===== src/rtl/wb_pkg.sv =====
// Shared types and helpers for the register-file writeback port.
// Data width follows `BIT_COUNT (defaults to 32 when not supplied by the build).
`ifndef BIT_COUNT
`define BIT_COUNT 32
`endif

package wb_pkg;

    // Datapath width of one register-file write.
    localparam int WB_DATA_W   = `BIT_COUNT;

    // Destination field is sized for the largest register file this port supports;
    // each instance only ever stores addresses below its own REGISTER_COUNT.
    localparam int WB_RD_MAX_W = 8;
    localparam int WB_REG_MAX  = 256;

    // One queued multi-cycle result. valid=0 marks a squashed (or empty) slot.
    typedef struct packed {
        logic                   valid;
        logic [WB_RD_MAX_W-1:0] rd;
        logic [WB_DATA_W-1:0]   data;
    } wb_entry_t;

    // One-hot decode of a destination register address.
    function automatic logic [WB_REG_MAX-1:0] onehot_rd(input logic [WB_RD_MAX_W-1:0] rd);
        logic [WB_REG_MAX-1:0] oh;
        oh     = '0;
        oh[rd] = 1'b1;
        return oh;
    endfunction

endpackage


===== src/rtl/wb_fifo.sv =====
// Circular queue of multi-cycle results awaiting the register-file write port.
// Supports squash-by-destination so a younger pipeline write invalidates older
// queued writes to the same register, and publishes the pending-destination mask.
module wb_fifo
    import wb_pkg::*;
#(
    parameter int REGISTER_COUNT = 32,
    parameter int FIFO_DEPTH     = 4,
    localparam int PW            = $clog2(FIFO_DEPTH),
    localparam int CW            = PW + 1
) (
    input  logic                      clk_i,
    input  logic                      rst_i,
    input  logic                      push_i,
    input  wb_entry_t                 push_entry_i,
    input  logic                      pop_i,
    input  logic                      squash_i,
    input  logic [WB_RD_MAX_W-1:0]    squash_rd_i,
    output wb_entry_t                 head_o,
    output logic                      empty_o,
    output logic                      full_o,
    output logic [CW-1:0]             count_o,
    output logic [REGISTER_COUNT-1:0] pending_mask_o
);

    wb_entry_t        mem_q [FIFO_DEPTH];
    wb_entry_t        mem_d [FIFO_DEPTH];
    logic [PW-1:0]    wr_ptr_q, wr_ptr_d;
    logic [PW-1:0]    rd_ptr_q, rd_ptr_d;
    logic [CW-1:0]    count_q, count_d;
    logic             push_ok_s;
    logic             pop_ok_s;
    logic [WB_REG_MAX-1:0] mask_s;

    assign empty_o   = (count_q == CW'(0));
    assign full_o    = (count_q == CW'(FIFO_DEPTH));
    assign count_o   = count_q;
    assign head_o    = mem_q[rd_ptr_q];
    assign push_ok_s = push_i && !full_o;
    assign pop_ok_s  = pop_i && !empty_o;

    // Next-state for storage, pointers and occupancy: squash, then pop, then push.
    always_comb begin
        mem_d    = mem_q;
        wr_ptr_d = wr_ptr_q;
        rd_ptr_d = rd_ptr_q;
        count_d  = count_q;
        for (int i = 0; i < FIFO_DEPTH; i++) begin
            if (squash_i && mem_q[i].valid && (mem_q[i].rd == squash_rd_i)) begin
                mem_d[i].valid = 1'b0;
            end else begin
                mem_d[i].valid = mem_q[i].valid;
            end
        end
        if (pop_ok_s) begin
            mem_d[rd_ptr_q].valid = 1'b0;
            rd_ptr_d              = rd_ptr_q + PW'(1);
        end else begin
            rd_ptr_d = rd_ptr_q;
        end
        if (push_ok_s) begin
            mem_d[wr_ptr_q]       = push_entry_i;
            // A same-cycle younger pipeline write to this register wins.
            mem_d[wr_ptr_q].valid = push_entry_i.valid &&
                                    !(squash_i && (push_entry_i.rd == squash_rd_i));
            wr_ptr_d              = wr_ptr_q + PW'(1);
        end else begin
            wr_ptr_d = wr_ptr_q;
        end
        case ({push_ok_s, pop_ok_s})
            2'b10:   count_d = count_q + CW'(1);
            2'b01:   count_d = count_q - CW'(1);
            default: count_d = count_q;
        endcase
    end

    // Queue state registers; reset discards every queued result.
    always_ff @(posedge clk_i or posedge rst_i) begin
        if (rst_i) begin
            for (int i = 0; i < FIFO_DEPTH; i++) begin
                mem_q[i] <= '0;
            end
            wr_ptr_q <= '0;
            rd_ptr_q <= '0;
            count_q  <= '0;
        end else begin
            mem_q    <= mem_d;
            wr_ptr_q <= wr_ptr_d;
            rd_ptr_q <= rd_ptr_d;
            count_q  <= count_d;
        end
    end

    // Pending-destination mask: OR of one-hot destinations of valid entries, r0 excluded.
    always_comb begin
        mask_s = '0;
        for (int i = 0; i < FIFO_DEPTH; i++) begin
            if (mem_q[i].valid && (mem_q[i].rd != '0)) begin
                mask_s = mask_s | onehot_rd(mem_q[i].rd);
            end else begin
                mask_s = mask_s;
            end
        end
    end

    assign pending_mask_o = REGISTER_COUNT'(mask_s);

endmodule


===== src/rtl/writeback_port.sv =====
// Sole owner of the register-file write port. Arbitrates the never-stalled
// pipeline writeback against queued multi-cycle results (pipeline first) and
// drives a registered WriteEn/rd1Adr/Rd1.
// Optional build macro WB_MC_BYPASS_EN: an accepted multi-cycle result that
// finds the queue empty and the pipeline silent is written one cycle earlier,
// skipping the queue.
module writeback_port
    import wb_pkg::*;
#(
    parameter int REGISTER_COUNT = 32,
    parameter int FIFO_DEPTH     = 4,
    localparam int AW            = $clog2(REGISTER_COUNT),
    localparam int CW            = $clog2(FIFO_DEPTH) + 1
) (
    input  logic                      clk,
    input  logic                      reset,
    input  logic                      pipeValid,
    input  logic [AW-1:0]             pipeRdAdr,
    input  logic [WB_DATA_W-1:0]      pipeResult,
    input  logic                      mcValid,
    output logic                      mcReady,
    input  logic [AW-1:0]             mcRdAdr,
    input  logic [WB_DATA_W-1:0]      mcResult,
    output logic                      WriteEn,
    output logic [AW-1:0]             rd1Adr,
    output logic [WB_DATA_W-1:0]      Rd1,
    output logic [REGISTER_COUNT-1:0] pendingMask,
    output logic [CW-1:0]             fifoCount
);

    logic                 pipe_wr_s;
    logic                 mc_keep_s;
    logic                 bypass_s;
    logic                 push_s;
    logic                 pop_s;
    logic                 empty_s;
    logic                 full_s;
    wb_entry_t            push_entry_s;
    wb_entry_t            head_s;
    logic                 we_q, we_d;
    logic [AW-1:0]        adr_q, adr_d;
    logic [WB_DATA_W-1:0] data_q, data_d;

    // A pipeline result to r0 is not a write and does not block the queue.
    assign pipe_wr_s = pipeValid && (pipeRdAdr != '0);

    // Readiness depends only on occupancy, never on a same-cycle dequeue.
    assign mcReady   = !full_s;

    // Accepted results to r0 are consumed here and never reach the queue.
    assign mc_keep_s = mcValid && mcReady && (mcRdAdr != '0);

`ifdef WB_MC_BYPASS_EN
    assign bypass_s  = mc_keep_s && empty_s && !pipe_wr_s;
`else
    assign bypass_s  = 1'b0;
`endif

    assign push_s    = mc_keep_s && !bypass_s;
    assign pop_s     = !pipe_wr_s && !empty_s;

    assign push_entry_s.valid = 1'b1;
    assign push_entry_s.rd    = WB_RD_MAX_W'(mcRdAdr);
    assign push_entry_s.data  = mcResult;

    wb_fifo #(
        .REGISTER_COUNT (REGISTER_COUNT),
        .FIFO_DEPTH     (FIFO_DEPTH)
    ) u_fifo (
        .clk_i          (clk),
        .rst_i          (reset),
        .push_i         (push_s),
        .push_entry_i   (push_entry_s),
        .pop_i          (pop_s),
        .squash_i       (pipe_wr_s),
        .squash_rd_i    (WB_RD_MAX_W'(pipeRdAdr)),
        .head_o         (head_s),
        .empty_o        (empty_s),
        .full_o         (full_s),
        .count_o        (fifoCount),
        .pending_mask_o (pendingMask)
    );

    // Write-port source selection: pipeline, else queue head, else bypass, else idle.
    always_comb begin
        we_d   = 1'b0;
        adr_d  = adr_q;
        data_d = data_q;
        if (pipe_wr_s) begin
            we_d   = 1'b1;
            adr_d  = pipeRdAdr;
            data_d = pipeResult;
        end else if (pop_s) begin
            // A squashed head is popped but must not write.
            we_d   = head_s.valid;
            adr_d  = AW'(head_s.rd);
            data_d = head_s.data;
        end else if (bypass_s) begin
            we_d   = 1'b1;
            adr_d  = mcRdAdr;
            data_d = mcResult;
        end else begin
            we_d   = 1'b0;
        end
    end

    // Registered register-file write port.
    always_ff @(posedge clk or posedge reset) begin
        if (reset) begin
            we_q   <= 1'b0;
            adr_q  <= '0;
            data_q <= '0;
        end else begin
            we_q   <= we_d;
            adr_q  <= adr_d;
            data_q <= data_d;
        end
    end

    assign WriteEn = we_q;
    assign rd1Adr  = adr_q;
    assign Rd1     = data_q;

endmodule

===== config.mk =====
export PLATFORM = ihp-sg13g2
export DESIGN_NAME = writeback_port
export DESIGN_NICKNAME = d
export VERILOG_FILES = /design/src/rtl/wb_pkg.sv /design/src/rtl/wb_fifo.sv /design/src/rtl/writeback_port.sv
export SDC_FILE = /design/constraint.sdc
export NUM_CORES = 1
export LEC_CHECK = 0
export BUFFER_PORTS_ARGS = -buffer_cell sg13g2_buf_2
export CORE_MARGIN = 35
export CORE_UTILIZATION = 53
export CTS_BUF_LIST = sg13g2_buf_2
export DETAILED_ROUTE_END_ITERATION = 6
export PLACE_DENSITY = 0.76
export SETUP_SLACK_MARGIN = 0.5
export SYNTH_ARGS = -nofsm -noshare
export SYNTH_HDL_FRONTEND = slang
export SYNTH_SLANG_ARGS = --single-unit

===== constraint.sdc =====
create_clock -name clk -period 5.3 [get_ports clk]
set_clock_uncertainty 0.15 [all_clocks]
set_input_delay 0.795 -clock clk [delete_from_list [all_inputs] [get_ports clk]]
set_output_delay 0.795 -clock clk [all_outputs]
set_load 0.05 [all_outputs]

===== ihp-sg13g2_excerpts/config.mk =====
# From ihp-sg13g2/config.mk (excerpt)
# A value set with ?= is a default, which the design's own settings replace.
export DONT_USE_CELLS += \
sg13g2_lgcp_1 \
sg13g2_sighold \
sg13g2_slgcp_1 \
sg13g2_dfrbp_2
export IO_PLACER_V ?= Metal2
export IO_PLACER_H ?= Metal3
export MIN_ROUTING_LAYER    ?= Metal2
export MAX_ROUTING_LAYER    ?= Metal5

===== ihp-sg13g2_excerpts/tech.lef =====
# From ihp-sg13g2/lef/sg13g2_tech.lef (excerpt)
LAYER Metal1
  TYPE ROUTING ;
  DIRECTION HORIZONTAL ;
  PITCH 0.42 ;
  WIDTH 0.16 ;
END Metal1
LAYER Metal2
  TYPE ROUTING ;
  DIRECTION VERTICAL ;
  PITCH 0.48 ;
  WIDTH 0.20 ;
END Metal2
LAYER Metal3
  TYPE ROUTING ;
  DIRECTION HORIZONTAL ;
  PITCH 0.42 ;
  WIDTH 0.20 ;
END Metal3
LAYER Metal4
  TYPE ROUTING ;
  DIRECTION VERTICAL ;
  PITCH 0.48 ;
  WIDTH 0.20 ;
END Metal4
LAYER Metal5
  TYPE ROUTING ;
  DIRECTION HORIZONTAL ;
  PITCH 0.42 ;
  WIDTH 0.20 ;
END Metal5
# From ihp-sg13g2/lef/sg13g2_stdcell.lef (excerpt)
SITE CoreSite
  CLASS CORE ;
  SIZE 0.48 BY 3.78 ;
END CoreSite

===== ihp-sg13g2_excerpts/setRC.tcl =====
# From ihp-sg13g2/setRC.tcl (excerpt)
# Resistance in kohm and capacitance in pF, per um of wire. Final timing uses extracted values instead.
set_layer_rc -layer Metal2 -resistance 2.53519E-03 -capacitance 1.69121E-04
set_layer_rc -layer Metal3 -resistance 1.54329E-03 -capacitance 1.82832E-04
set_layer_rc -layer Metal4 -resistance 6.31424E-04 -capacitance 1.66454E-04
set_layer_rc -layer Metal5 -resistance 6.84051E-04 -capacitance 8.57431E-05
set_wire_rc -signal -resistance 2.07259E-03 -capacitance 1.73072E-04
set_wire_rc -clock -resistance 2.48603E-03 -capacitance 1.44812E-04

===== ihp-sg13g2_excerpts/cells.lib =====
/* An excerpt, not the whole library; the values are those that the flow read. Cells: for some kinds
   of gate, the type with the most instances after synthesis (run 1). It also covers part of the
   worst setup path after synthesis (run 1). Some of that path's arcs have their delay table, with
   only the index points near the path's slews and loads. Of an arc's conditions, only those that
   set its delay on the path are kept. Other cells, attributes and tables are omitted. */
/* ihp-sg13g2/lib/sg13g2_stdcell_typ_1p20V_25C.lib */
library (sg13g2_stdcell_typ_1p20V_25C) {
  delay_model : table_lookup;
  capacitive_load_unit (1,pf);
  leakage_power_unit : "1pW";
  time_unit : "1ns";
  voltage_unit : "1V";
  nom_temperature : 25;
  nom_voltage : 1.2;
  operating_conditions (sg13g2_stdcell_typ_1p20V_25C) {
    process : 1;
    temperature : 25;
    voltage : 1.2;
  }
  lu_table_template (TIMING_DELAY_7x7ds1) {
    variable_1 : input_net_transition;
    variable_2 : total_output_net_capacitance;
  }
  cell (sg13g2_a22oi_1) {
    area : 10.8486;
    pin (Y) {
      direction : "output";
      function : "!((A1*A2)+(B1*B2))";
      timing () {
        related_pin : "A1";
        timing_sense : negative_unate;
        timing_type : combinational;
        when : "(A2 * B1)";
        cell_rise (TIMING_DELAY_7x7ds1) {
          index_1 ("0.0186, 0.0966");
          index_2 ("0.001, 0.0234, 0.039");
          values ( \
            "0.0540753, 0.18555, 0.275741", \
            "0.082028, 0.218856, 0.30942" \
          );
        }
      }
    }
    pin (A1) {
      direction : "input";
      capacitance : 0.00310361;
    }
    pin (A2) {
      direction : "input";
      capacitance : 0.00309569;
    }
    pin (B1) {
      direction : "input";
      capacitance : 0.00303787;
    }
    pin (B2) {
      direction : "input";
      capacitance : 0.00301539;
    }
  }
  cell (sg13g2_and2_1) {
    area : 9.072;
    pin (X) {
      direction : "output";
      function : "(A*B)";
      timing () {
        related_pin : "B";
        timing_sense : positive_unate;
        timing_type : combinational;
        cell_fall (TIMING_DELAY_7x7ds1) {
          index_1 ("0.0186, 0.0966, 0.174");
          index_2 ("0.001, 0.0234");
          values ( \
            "0.0614448, 0.117965", \
            "0.0973659, 0.155017", \
            "0.120862, 0.179861" \
          );
        }
      }
    }
    pin (A) {
      direction : "input";
      capacitance : 0.00254256;
    }
    pin (B) {
      direction : "input";
      capacitance : 0.00253612;
    }
  }
  cell (sg13g2_buf_1) {
    area : 7.2576;
    pin (X) {
      direction : "output";
      function : "A";
      timing () {
        related_pin : "A";
        timing_sense : positive_unate;
        timing_type : combinational;
        cell_fall (TIMING_DELAY_7x7ds1) {
          index_1 ("0.0186, 0.0966, 0.174");
          index_2 ("0.001, 0.0234");
          values ( \
            "0.0526983, 0.107891", \
            "0.0854813, 0.142136", \
            "0.105421, 0.163464" \
          );
        }
      }
    }
    pin (A) {
      direction : "input";
      capacitance : 0.00226339;
    }
  }
  cell (sg13g2_dfrbpq_1) {
    area : 48.9888;
    cell_leakage_power : 510.516;
    pin (Q) {
      direction : "output";
      function : "IQ";
      timing () {
        related_pin : "CLK";
        timing_sense : non_unate;
        timing_type : rising_edge;
        cell_fall (TIMING_DELAY_7x7ds1) {
          index_1 ("0.0186, 0.0966");
          index_2 ("0.001, 0.0234");
          values ( \
            "0.154285, 0.209118", \
            "0.191894, 0.246853" \
          );
        }
      }
    }
    pin (CLK) {
      direction : "input";
      capacitance : 0.00276968;
    }
    pin (D) {
      direction : "input";
      capacitance : 0.00141962;
    }
    pin (RESET_B) {
      direction : "input";
      capacitance : 0.00508666;
    }
    ff (IQ,IQN) {
      clear : "RESET_B'";
      clocked_on : "CLK";
      next_state : "D";
    }
  }
  cell (sg13g2_mux2_1) {
    area : 18.144;
    cell_leakage_power : 246.339;
    pin (X) {
      direction : "output";
      function : "(!S*A0)+(S*A1)";
    }
    pin (A0) {
      direction : "input";
      capacitance : 0.00278055;
    }
    pin (A1) {
      direction : "input";
      capacitance : 0.00288461;
    }
    pin (S) {
      direction : "input";
      capacitance : 0.00505031;
    }
  }
  cell (sg13g2_nand2_1) {
    area : 7.2576;
    cell_leakage_power : 81.2456;
    pin (Y) {
      direction : "output";
      function : "!(A*B)";
    }
    pin (A) {
      direction : "input";
      capacitance : 0.00288593;
    }
    pin (B) {
      direction : "input";
      capacitance : 0.00297812;
    }
  }
  cell (sg13g2_nand3_1) {
    area : 9.072;
    pin (Y) {
      direction : "output";
      function : "!(A*B*C)";
      timing () {
        related_pin : "C";
        timing_sense : negative_unate;
        timing_type : combinational;
        cell_fall (TIMING_DELAY_7x7ds1) {
          index_1 ("0.0186, 0.0966");
          index_2 ("0.039, 0.0648");
          values ( \
            "0.285443, 0.439264", \
            "0.317191, 0.471129" \
          );
        }
      }
    }
    pin (A) {
      direction : "input";
      capacitance : 0.00287977;
    }
    pin (B) {
      direction : "input";
      capacitance : 0.00300949;
    }
    pin (C) {
      direction : "input";
      capacitance : 0.00297917;
    }
  }
}

[Cells and area after synthesis (run 1), for the excerpt's cell types]
Cells by type
  dfrbpq_1: number 197, total area 9650.8 µm²
  mux2_1: number 147, total area 2667.2 µm²
  nand2_1: number 83, total area 602.4 µm²
  a22oi_1: number 63, total area 683.5 µm²
  buf_1: number 40, total area 290.3 µm²
  and2_1: number 12, total area 108.9 µm²
  nand3_1: number 7, total area 63.5 µm²
  other types (24): number 346, total area 5198.3 µm²
  all cells: number 895, total area 19264.7 µm²

[Worst setup path after synthesis (run 1), arc by arc]
No wires, ideal clock.
Start of the path
  path kind: reg2out
  clock arrival at the launching flip-flop: 0.0000 ns
Arc by arc
  dfrbpq_1: timing arc CLK -> Q, edge in and out rise -> fall, input slew 0.0000 ns, load capacitance 0.0022 pF, cell delay 0.1483 ns
  buf_1: timing arc A -> X, edge in and out fall -> fall, input slew 0.0180 ns, load capacitance 0.0210 pF, cell delay 0.1018 ns
  and2_1: timing arc B -> X, edge in and out fall -> fall, input slew 0.0729 ns, load capacitance 0.0084 pF, cell delay 0.1054 ns
  and2_1: timing arc B -> X, edge in and out fall -> fall, input slew 0.0380 ns, load capacitance 0.0022 pF, cell delay 0.0735 ns
  buf_1: timing arc A -> X, edge in and out fall -> fall, input slew 0.0199 ns, load capacitance 0.0181 pF, cell delay 0.0953 ns
  a22oi_1: timing arc A1 -> Y, edge in and out fall -> rise, input slew 0.0642 ns, load capacitance 0.0031 pF, cell delay 0.0830 ns
  nand3_1: timing arc C -> Y, edge in and out rise -> fall, input slew 0.0681 ns, load capacitance 0.0500 pF, cell delay 0.3712 ns
At the end point
  arrival: 0.9787 ns
  required time: 4.3550 ns
  path slack: 3.3763 ns

==> results of run 1 <==
==> cells in the mapped netlist, types with 16 or more instances <==
library cell and instances:
nor2_1 31, mux2_1 147, nor2b_1 51, nand2_1 83, dfrbpq_1 197, buf_16 17
mux4_1 38, a21oi_1 37, buf_1 40, xor2_1 16, a22oi_1 63, buf_2 18
o21ai_1 44
==> worst paths after layout <==
kind                                                       to  depth (start not counted)                          start
worst max-delay path                          pendingMask[16]                          5   u_fifo.mem_q[77]$_DFFE_PP0P_
worst min-delay path             u_fifo.mem_q[76]$_DFFE_PP0P_                          2   u_fifo.mem_q[76]$_DFFE_PP0P_
worst max register to register  u_fifo.mem_q[129]$_DFFE_PP0P_                          7  u_fifo.count_o[0]$_DFFE_PP0P_
worst min register to register   u_fifo.mem_q[76]$_DFFE_PP0P_                          2   u_fifo.mem_q[76]$_DFFE_PP0P_
max in group asynchronous       u_fifo.mem_q[123]$_DFFE_PP0P_                          8                          reset
min in group asynchronous       u_fifo.mem_q[107]$_DFFE_PP0P_                          2                          reset
==> through the flow <==
step,instances,instance area [µm²]
final,1100,20200
after global routing,1100,20200
after CTS,1100,20200
after detailed placement,1046,19730
after global placement,1046,19730
after floorplan,895,19270
==> sequential cells by signal (all words and copies together), names as in the netlist <==
signal           cells
u_fifo.wr_ptr_q      2
u_fifo.mem_q       152
Rd1                 32
rd1Adr               5
u_fifo.rd_ptr_q      2
WriteEn              1
u_fifo.count_o       3
==> power groups by stage <==
stage,Clock (W),Combinational (W),Sequential (W)
after floorplan,0,0.00191,0.00348
after global placement,0,0.00239,0.00338
after detailed placement,0,0.00243,0.00340
after CTS,0.000523,0.00243,0.00336
after global routing,0.000585,0.00260,0.00341
final,0.000519,0.00242,0.00336
==> worst min-delay path: stages, from the launching register on <==
cell      delay, ps
dfrbpq_1        210
nand2_1          40
o21ai_1          40
==> cells by family (layout without fill, tap and decap cells) <==
kind of cell              count (synthesis)  in the layout  share of synthesized area [%]
other                                     1              1                        0.03767
buffers and inverters                   103            308                          8.514
AOI/OAI and AO/OA                       150            150                          7.777
DFF                                     197            197                          50.10
muxes                                   185            185                          21.36
and+or+nand+nor                         229            229                          9.955
xor gates and xnor gates                 30             30                          2.260
==> per-layer routing <==
metal	GRT usage, %	part of all wire (%)	vias to the layer above
Metal5	0	0.021	-
Metal2	17.57	51	3454
Metal1	-	-	3770
Metal3	12.17	46	211
Metal4	0.006207	2.8	3
==> final cells by class <==
class / instances / area (µm²) / area share, %
tie: 1 / 7.258 / 0.03593
inverter: 8 / 43.55 / 0.2156
clock inverter: 5 / 27.22 / 0.1347
timing repair buffer: 246 / 2058 / 10.19
multi-input combinational: 594 / 7969 / 39.45
sequential: 197 / 9651 / 47.78
clock buffer: 49 / 444.5 / 2.201
==> flow_summary.json, run 1 <==
{
  "status": "finished with violations",
  "violations": "fanout limit",
  "final.min_clock_period_ps": 2495,
  "worstPathArrival_ps": 1550,
  "max_cap_violations": 0,
  "cts_tree": "built",
  "cts-resized-gates": 0,
  "fill_cells": 1843,
  "dpl_worst_slack_ps": 2457,
  "yosysSeqAreaShare_pct": 50.10,
  "yosysWarnings": 1,
  "syn_area_um2": 19270,
  "synth_top_area_share_pct": 50.10,
  "nNetsFinal": 1175,
  "p_seq_share_pct": 53.3,
  "wl_metal4_um": 1089,
  "final_max_slew_viol_count": 0,
  "grt_start_max_net_pins": 17,
  "dp_hpwl_um": 30720,
  "synth_seq_cells": 197,
  "diodes": 0,
  "wl_metal3_um": 17750,
  "syn_inst": 895,
  "port_buffers": 150,
  "drt_iter0_markers": 402,
  "wl_per_cell_um": 35.23,
  "syn2layout_area_growth_pct": 4.840,
  "overflow": 0,
  "pwr-share-clk_pct": 8.3,
  "vdd_ir_drop_max_uv": 7499,
  "most-common-layout-cells": "buf_2 (199), dfrbpq_1 (197), mux2_1 (147)",
  "crit_slowest_cell": "nor3_1",
  "hold_path.class": "flop to flop",
  "setup_violations": 0,
  "cp_max_fo": 5,
  "timing.final.crit_share_pct": 47.08,
  "reg2reg_slack_ps": 3080,
  "routed-via-count": 7438,
  "crit_top_cell": "nand2_1",
  "fmax_mhz": 400.8,
  "mostFrequentLayoutCell": "buf_2",
  "pin_count": 152,
  "wl_um": 38750,
  "drive_above_1_share_pct": 18.45,
  "antenna_found_initial": 1,
  "place.gp.congestion": 0.5586,
  "core-area_um2": 35300,
  "finalHoldViolCount": 0,
  "drv_fanout": 1,
  "root_buffer": "buf_2",
  "viasPerCell": 6.762,
  "rsz0062_at_grt": "false",
  "cp-end-kind": "primary output",
  "ys_types": 31,
  "postCtsSetupBuffers": 0,
  "postSynthAreaPerCell_um2": 21.53,
  "cts_buffer_depth": 3,
  "cp-start-kind": "flop",
  "fin_util_pct": 57.23,
  "initial_core_util_pct": 54.59,
  "drc_errors": 0,
  "metal2Wirelength_um": 19910,
  "clk_pin_slew_ps": 80,
  "worstSkewPairLatency_ps": 460,
  "ctsHoldBuffers": 0,
  "worstPathCellList": "nand2_1, nor3_1, a22oi_1, nand2_1, buf_2",
  "critPathRequiredTime_ps": 4360,
  "die_area_um2": 67950,
  "placement_rows": 49,
  "p_per_area_nw_per_um2": 311.5,
  "cts_max_level": 5,
  "drtPass1Iterations": 5,
  "internal_power_w": 0.004385,
  "crit_buf_inv": 1,
  "cts_made_buffers": 49,
  "tightest_slew_ps": 405.8,
  "yosys.area.top_type": "dfrbpq_1",
  "synth_area_leaders": "dfrbpq_1 (50%), mux2_1 (14%), mux4_1 (7.5%), buf_16 (4.0%), a22oi_1 (3.5%)",
  "die_width_um": 260.7,
  "power_switching_share_pct": 30.29,
  "fin_ws_ps": 2805,
  "p_sw_w": 0.001905,
  "grt_pass1_vias": 7889,
  "track_usage_pct": 7.318,
  "yosys_most_used_dff": "dfrbpq_1",
  "holdWs_ps": 172.1,
  "power_frac_comb_pct": 38.4,
  "grt_pass1_wl_um": 57770,
  "slowest_delay_ps": 310,
  "syn-num-nets": 973,
  "cts_sinks": 197,
  "total_power_w": 0.006291,
  "p_leak_nw": 1060,
  "fin_setup_tns_ps": 0,
  "postRouteAntennaNets": 0,
  "crit_type": "flop to primary output",
  "relSlewSlack_pct": 83.82,
  "nWellTaps": 0,
  "die_h_um": 260.7,
  "cpLargestDelayFamily": "simple AND/OR/NAND/NOR gates"
}
No activity file was read; power rests on OpenSTA's default activity.
==> run 2, diff against run 1 <==
- ABC_AREA: default -> 1
- clock period: 5.3 -> 2.4 ns (I/O delays scaled with it)
==> flow_summary.json, run 2 <==
{
  "syn2layout_area_growth_pct": 22.95,
  "cts_tree": "built",
  "diodes": 0,
  "rsz0062_at_grt": "true",
  "worstRegToRegCells": 9,
  "cts_max_level": 5,
  "viasPerCell": 6.613,
  "yosysSeqAreaShare_pct": 51.41,
  "synth_area_leaders": "dfrbpq_1 (51%), nand2_1 (8.4%), o21ai_1 (6.9%), nand3_1 (5.2%), a22oi_1 (4.2%)",
  "p_per_area_nw_per_um2": 592.9,
  "ff_latch_area_um2": 9694,
  "track_usage_pct": 9.165,
  "reg2reg_to": "u_fifo.mem_q[35]$_DFFE_PP0P_",
  "initial_core_util_pct": 53.87,
  "yosysMostFrequentCell": "nand2_1",
  "most-common-layout-cells": "nand2_1 (209), buf_2 (200), dfrbpq_1 (173)",
  "fmax_mhz": 496.2,
  "fin_setup_tns_ps": 0,
  "routed-via-count": 10580,
  "fin_ws_ps": 384.6,
  "final.min_clock_period_ps": 2015,
  "worstSkewPairLatency_ps": 450,
  "dpl_worst_slack_ps": 546.7,
  "placement_rows": 49,
  "drive_above_1_share_pct": 21.69,
  "registers.top_by_ff_count": "u_fifo.mem_q",
  "drtPass1Iterations": 5,
  "clk_pin_slew_ps": 70,
  "worstPathArrival_ps": 1510,
  "hold_path.class": "flop to flop",
  "dp_hpwl_um": 35310,
  "multiInputGateArea_um2": 7586,
  "pin_count": 152,
  "synth_top_area_share_pct": 51.41,
  "max_cap_violations": 0,
  "crit_type": "flop to primary output",
  "metal3_usage_pct": 13.99,
  "violations": "fanout limit",
  "worstHoldPathCells": 2,
  "cts_buffer_depth": 3,
  "cts_sinks": 197,
  "yosys.area.top_type": "dfrbpq_1",
  "ys_types": 29,
  "reg2reg_from": "u_fifo.count_o[1]$_DFFE_PP0P_",
  "grt_pass1_wl_um": 71040,
  "relSlewSlack_pct": 83.40,
  "postSynthAreaPerCell_um2": 15.66,
  "port_buffers": 150,
  "die_h_um": 258.2,
  "slowest_delay_ps": 210,
  "drv_fanout": 1,
  "cp-end-kind": "primary output",
  "globalRoutemetal2Util_pct": 23.03,
  "yosys_most_used_dff": "dfrbpq_1",
  "nWellTaps": 0,
  "final_max_slew_viol_count": 0,
  "place.gp.congestion": 0.5541,
  "critPathRequiredTime_ps": 1890,
  "tightest_slew_ps": 416.2,
  "vdd_ir_drop_max_uv": 8967,
  "p_leak_nw": 896.7,
  "cp-startpoint": "u_fifo.mem_q[116]$_DFFE_PP0P_",
  "fill_cells": 1687,
  "timing.final.crit_share_pct": 83.97,
  "overflow": 0,
  "die_width_um": 258.2,
  "synth_common_cells": "nand2_1 (217), dfrbpq_1 (197), o21ai_1 (142)",
  "total_power_w": 0.01369,
  "nNetsFinal": 1675,
  "die_area_um2": 66680,
  "wl_per_cell_um": 30.57,
  "status": "finished with violations",
  "grt_start_max_net_pins": 17,
  "antenna_found_initial": 0,
  "postRouteAntennaNets": 0,
  "hold_path.startpoint": "u_fifo.mem_q[59]$_DFFE_PP0P_",
  "wl_um": 48910,
  "drt_iter0_markers": 861,
  "setup_violations": 0,
  "finalHoldViolCount": 0,
  "final_cell_count_no_fill": 1600,
  "synth_seq_cells": 197,
  "crit_slowest_cell": "dfrbpq_2",
  "grt_pass1_vias": 10020,
  "core-area_um2": 34850,
  "yosysWarnings": 1,
  "syn_inst": 1199,
  "cp_max_fo": 6,
  "cts_made_buffers": 49,
  "min_to": "u_fifo.mem_q[59]$_DFFE_PP0P_",
  "drc_errors": 0,
  "mostFrequentLayoutCell": "nand2_1",
  "dp_cells": 1388,
  "gr-usage-metal4_pct": 0.6220,
  "reg2reg_slack_ps": 620,
  "grt.busiest_layer": "Metal2",
  "syn_area_um2": 18780,
  "cp-start-kind": "flop",
  "worstPathCellList": "nor2_2, nand2_2, inv_2, a21oi_2, buf_1, nand4_1, nand4_1, buf_4",
  "largest_reg_flops": 152,
  "crit_top_cell": "nand4_1",
  "syn-num-nets": 1277,
  "root_buffer": "buf_2"
}
==> run 2: cell count changes after synthesis, moves of 19 or more <==
cell / before / now
nand3_1: 7 / 107
o21ai_1: 44 / 142
nor2_1: 31 / 50
nand2_1: 83 / 217
nand4_1: 10 / 61
nor2b_1: 51 / 11
mux4_1: 38 / 0
buf_2: 18 / 39
mux2_1: 147 / 0
inv_1: 8 / 76
==> run 2: cell families after synthesis <==
| family | synth area share [%] |
|---|---|
| flops | 51.41 |
| xor+xnor | 2.242 |
| buf+inv | 8.650 |
| other cells | 0.03866 |
| compound gates | 14.70 |
| simple gates | 22.96 |
==> run 2: metrics by stage <==
step           instance area, µm²  hold WS, ps  util (%)
3_3_place_gp                20060        127.4     57.57
3_5_place_dp                20060        131.4     57.57
2_1_floorplan               18780        116.9         -
5_1_grt                     23080        162.4     66.24
4_1_cts                     22330       0.6347     64.06
6_report                    23080        148.6     66.24
==> run 2: power by group <==
part / switching (W) / internal [W] / total [W]
logic: 0.00344 / 0.00196 / 0.00540
registers: 0.000621 / 0.00651 / 0.00714
clock network: 0.000734 / 0.000412 / 0.00115
==> run 2: routing by layer <==
layer	routed length (µm)	part of all wire [%]
Metal5	108	0.22
Metal4	4297	8.8
Metal3	20690	42
Metal2	23820	49
==> run 2: worst max-delay path by stage <==
stage,endpoint,slack (ps)
6_report,pendingMask[24],380
5_1_grt,pendingMask[24],260
4_1_cts,pendingMask[17],460
3_5_place_dp,u_fifo.mem_q[49]$_DFFE_PP0P_,550
3_3_place_gp,u_fifo.mem_q[32]$_DFFE_PP0P_,590
2_1_floorplan,pendingMask[2],700
==> run 2: what timing repair did <==
action,4_1_cts,5_1_grt
setup buffers,46,35
setup endpoints to repair,31,31
hold buffers,68,9
pin swaps,12,16
resized for setup,82,62
hold endpoints to repair,146,18
==> run 2: worst max-delay path: cells and delay by family (launching register included) <==
kind	cells	cell delay, ps
AOI/OAI and AO/OA	1	110
buffers and inverters	3	340
and+or+nand+nor	4	400
DFF	1	210
==> run 2: layout make-up <==
class / instances / area share, %
clock buffers: 49 / 1.926
clock inverters: 5 / 0.1179
inverters: 78 / 2.075
multi-input cells: 816 / 32.86
flip-flops and latches: 197 / 41.99
tie cells: 1 / 0.03144
repair buffers: 454 / 20.99
==> run 3, diff against run 2 <==
- ABC_AREA: 1 -> 0
- PLACE_DENSITY: 0.76 -> 0.79
- clock period: 2.4 -> 1.62 ns (I/O delays scaled with it)
==> flow_summary.json, run 3 (synthesized netlist as in run 1, its figures left out) <==
{
  "most-common-layout-cells": "buf_2 (166), mux2_1 (147), buf_1 (135)",
  "final_max_slew_viol_count": 0,
  "worstSkewPairLatency_ps": 480,
  "cp-startpoint": "u_fifo.mem_q[81]$_DFF_PP0_",
  "die_area_um2": 67950,
  "crit_type": "flop to primary output",
  "vdd_ir_drop_max_uv": 25300,
  "final.min_clock_period_ps": 1758,
  "antenna_found_initial": 0,
  "multiInputGateArea_um2": 8678,
  "ff_latch_area_um2": 9771,
  "track_usage_pct": 10.07,
  "p_leak_nw": 836.5,
  "cp_max_fo": 5,
  "cp-end-kind": "primary output",
  "nNetsFinal": 1446,
  "crit_path_end": "pendingMask[1]",
  "postRouteAntennaNets": 0,
  "wl_per_cell_um": 45.08,
  "core-area_um2": 35300,
  "worstPathArrival_ps": 1370,
  "drc_errors": 0,
  "nWellTaps": 0,
  "largest_reg_flops": 152,
  "cts_sinks": 197,
  "reg2reg_slack_ps": 90,
  "worstRegToRegCells": 11,
  "worstPathCellList": "nand2b_1, buf_4, nor3_2, a22oi_1, nand2_2, buf_8",
  "drv_fanout": 1,
  "placement_rows": 49,
  "p_per_area_nw_per_um2": 1018,
  "place.gp.congestion": 0.5487,
  "cpLargestDelayFamily": "simple AND/OR/NAND/NOR gates",
  "slowest_delay_ps": 250,
  "clk_pin_slew_ps": 100,
  "path_depth": 6,
  "fill_cells": 1037,
  "port_buffers": 150,
  "rsz0062_at_grt": "true",
  "fin_setup_tns_ps": -2169,
  "diodes": 0,
  "reg2reg_from": "u_fifo.count_o[0]$_DFFE_PP0P_",
  "tightest_slew_ps": 299.9,
  "cts_buffer_depth": 3,
  "drtPass1Iterations": 5,
  "reg2reg_to": "u_fifo.mem_q[81]$_DFF_PP0_",
  "dpl_worst_slack_ps": -61.01,
  "max_cap_violations": 0,
  "holdWs_ps": 122.2,
  "finalHoldViolCount": 0,
  "fin_ws_ps": -138.3,
  "violations": "fanout limit, setup timing",
  "overflow": 0,
  "status": "finished with violations",
  "relSlewSlack_pct": 88.04,
  "setup_violations": 31,
  "cp-start-kind": "flop",
  "wl_um": 61890,
  "crit_buf_inv": 2,
  "drt_iter0_markers": 1225,
  "routed-via-count": 10310,
  "hold_path.startpoint": "pipeValid",
  "timing.final.crit_share_pct": 108.5,
  "dp_hpwl_um": 31990,
  "syn2layout_area_growth_pct": 45.10,
  "registers.top_by_ff_count": "u_fifo.mem_q",
  "critPathRequiredTime_ps": 1230,
  "cts_tree": "built",
  "cts_made_buffers": 49,
  "root_buffer": "buf_2",
  "pin_count": 152,
  "grt_start_max_net_pins": 17,
  "grt_pass1_vias": 9619,
  "fmax_mhz": 568.7,
  "total_power_w": 0.02845,
  "viasPerCell": 7.507,
  "drive_above_1_share_pct": 43.26,
  "mostFrequentLayoutCell": "buf_2",
  "grt_pass1_wl_um": 78630,
  "die_h_um": 260.7,
  "hold_path.class": "input port to flop",
  "cts_max_level": 5,
  "initial_core_util_pct": 54.59,
  "die_width_um": 260.7,
  "crit_slowest_cell": "dfrbpq_2"
}
## run 3: worst min-delay path by stage
stage | to | slack, ps | depth (start not counted)
after floorplan | u_fifo.mem_q[81]$_DFF_PP0_ | 140 | 2
after global placement | u_fifo.mem_q[113]$_DFFE_PP0P_ | 160 | 1
after detailed placement | u_fifo.mem_q[133]$_DFFE_PP0P_ | 160 | 1
after global routing | u_fifo.rd_ptr_q[1]$_DFFE_PP0P_ | 80 | 5
after CTS | u_fifo.mem_q[36]$_DFFE_PP0P_ | 1 | 3
final | Rd1[27]$_DFFE_PP0P_ | 120 | 6
## run 3: per-layer routing
layer,routed length (µm),global-route usage [%],vias up
Metal3,24110,14.59,811
Metal2,32000,26.01,5162
Metal5,110,0.005033,-
Metal4,5674,0.8939,15
Metal1,-,-,4319
## run 3: final cells by class
class                   instances  share of cell area [%]
clock buffers                  51                   1.655
clock inverters                 5                 0.09735
flip-flops and latches        197                   34.95
tie cells                       1                 0.02596
inverters                       8                  0.2012
multi-input cells             594                   31.04
repair buffers                517                   32.03
## run 3: where the power goes
group	switching, W	internal [W]
logic	0.00648	0.00867
registers	0.00139	0.00998
clock network	0.00130	0.000639
total	0.00917	0.0193
## run 3: repair_timing
action / in CTS / in global routing
resized for setup: 425 / 122
setup buffers: 108 / 53
endpoints found under the setup margin: 268 / 270
hold buffers: 77 / 2
pin swaps: 70 / 83
endpoints found under the hold margin: 181 / 5
## run 3: stage by stage
stage	instance area, µm²	util (%)	cells
floorplan	19660	-	895
global placement	20770	58.83	1077
detailed placement	20770	58.83	1077
CTS	26550	75.22	1318
global route	27960	79.21	1373
finish	27960	79.21	1373
## run 3: tightest hold or removal path, delay by kind of cell
kind                   cells  cell delay (ps)
AOI/OAI and AO/OA          2              170
and+or+nand+nor            1               50
buffers and inverters      3              250
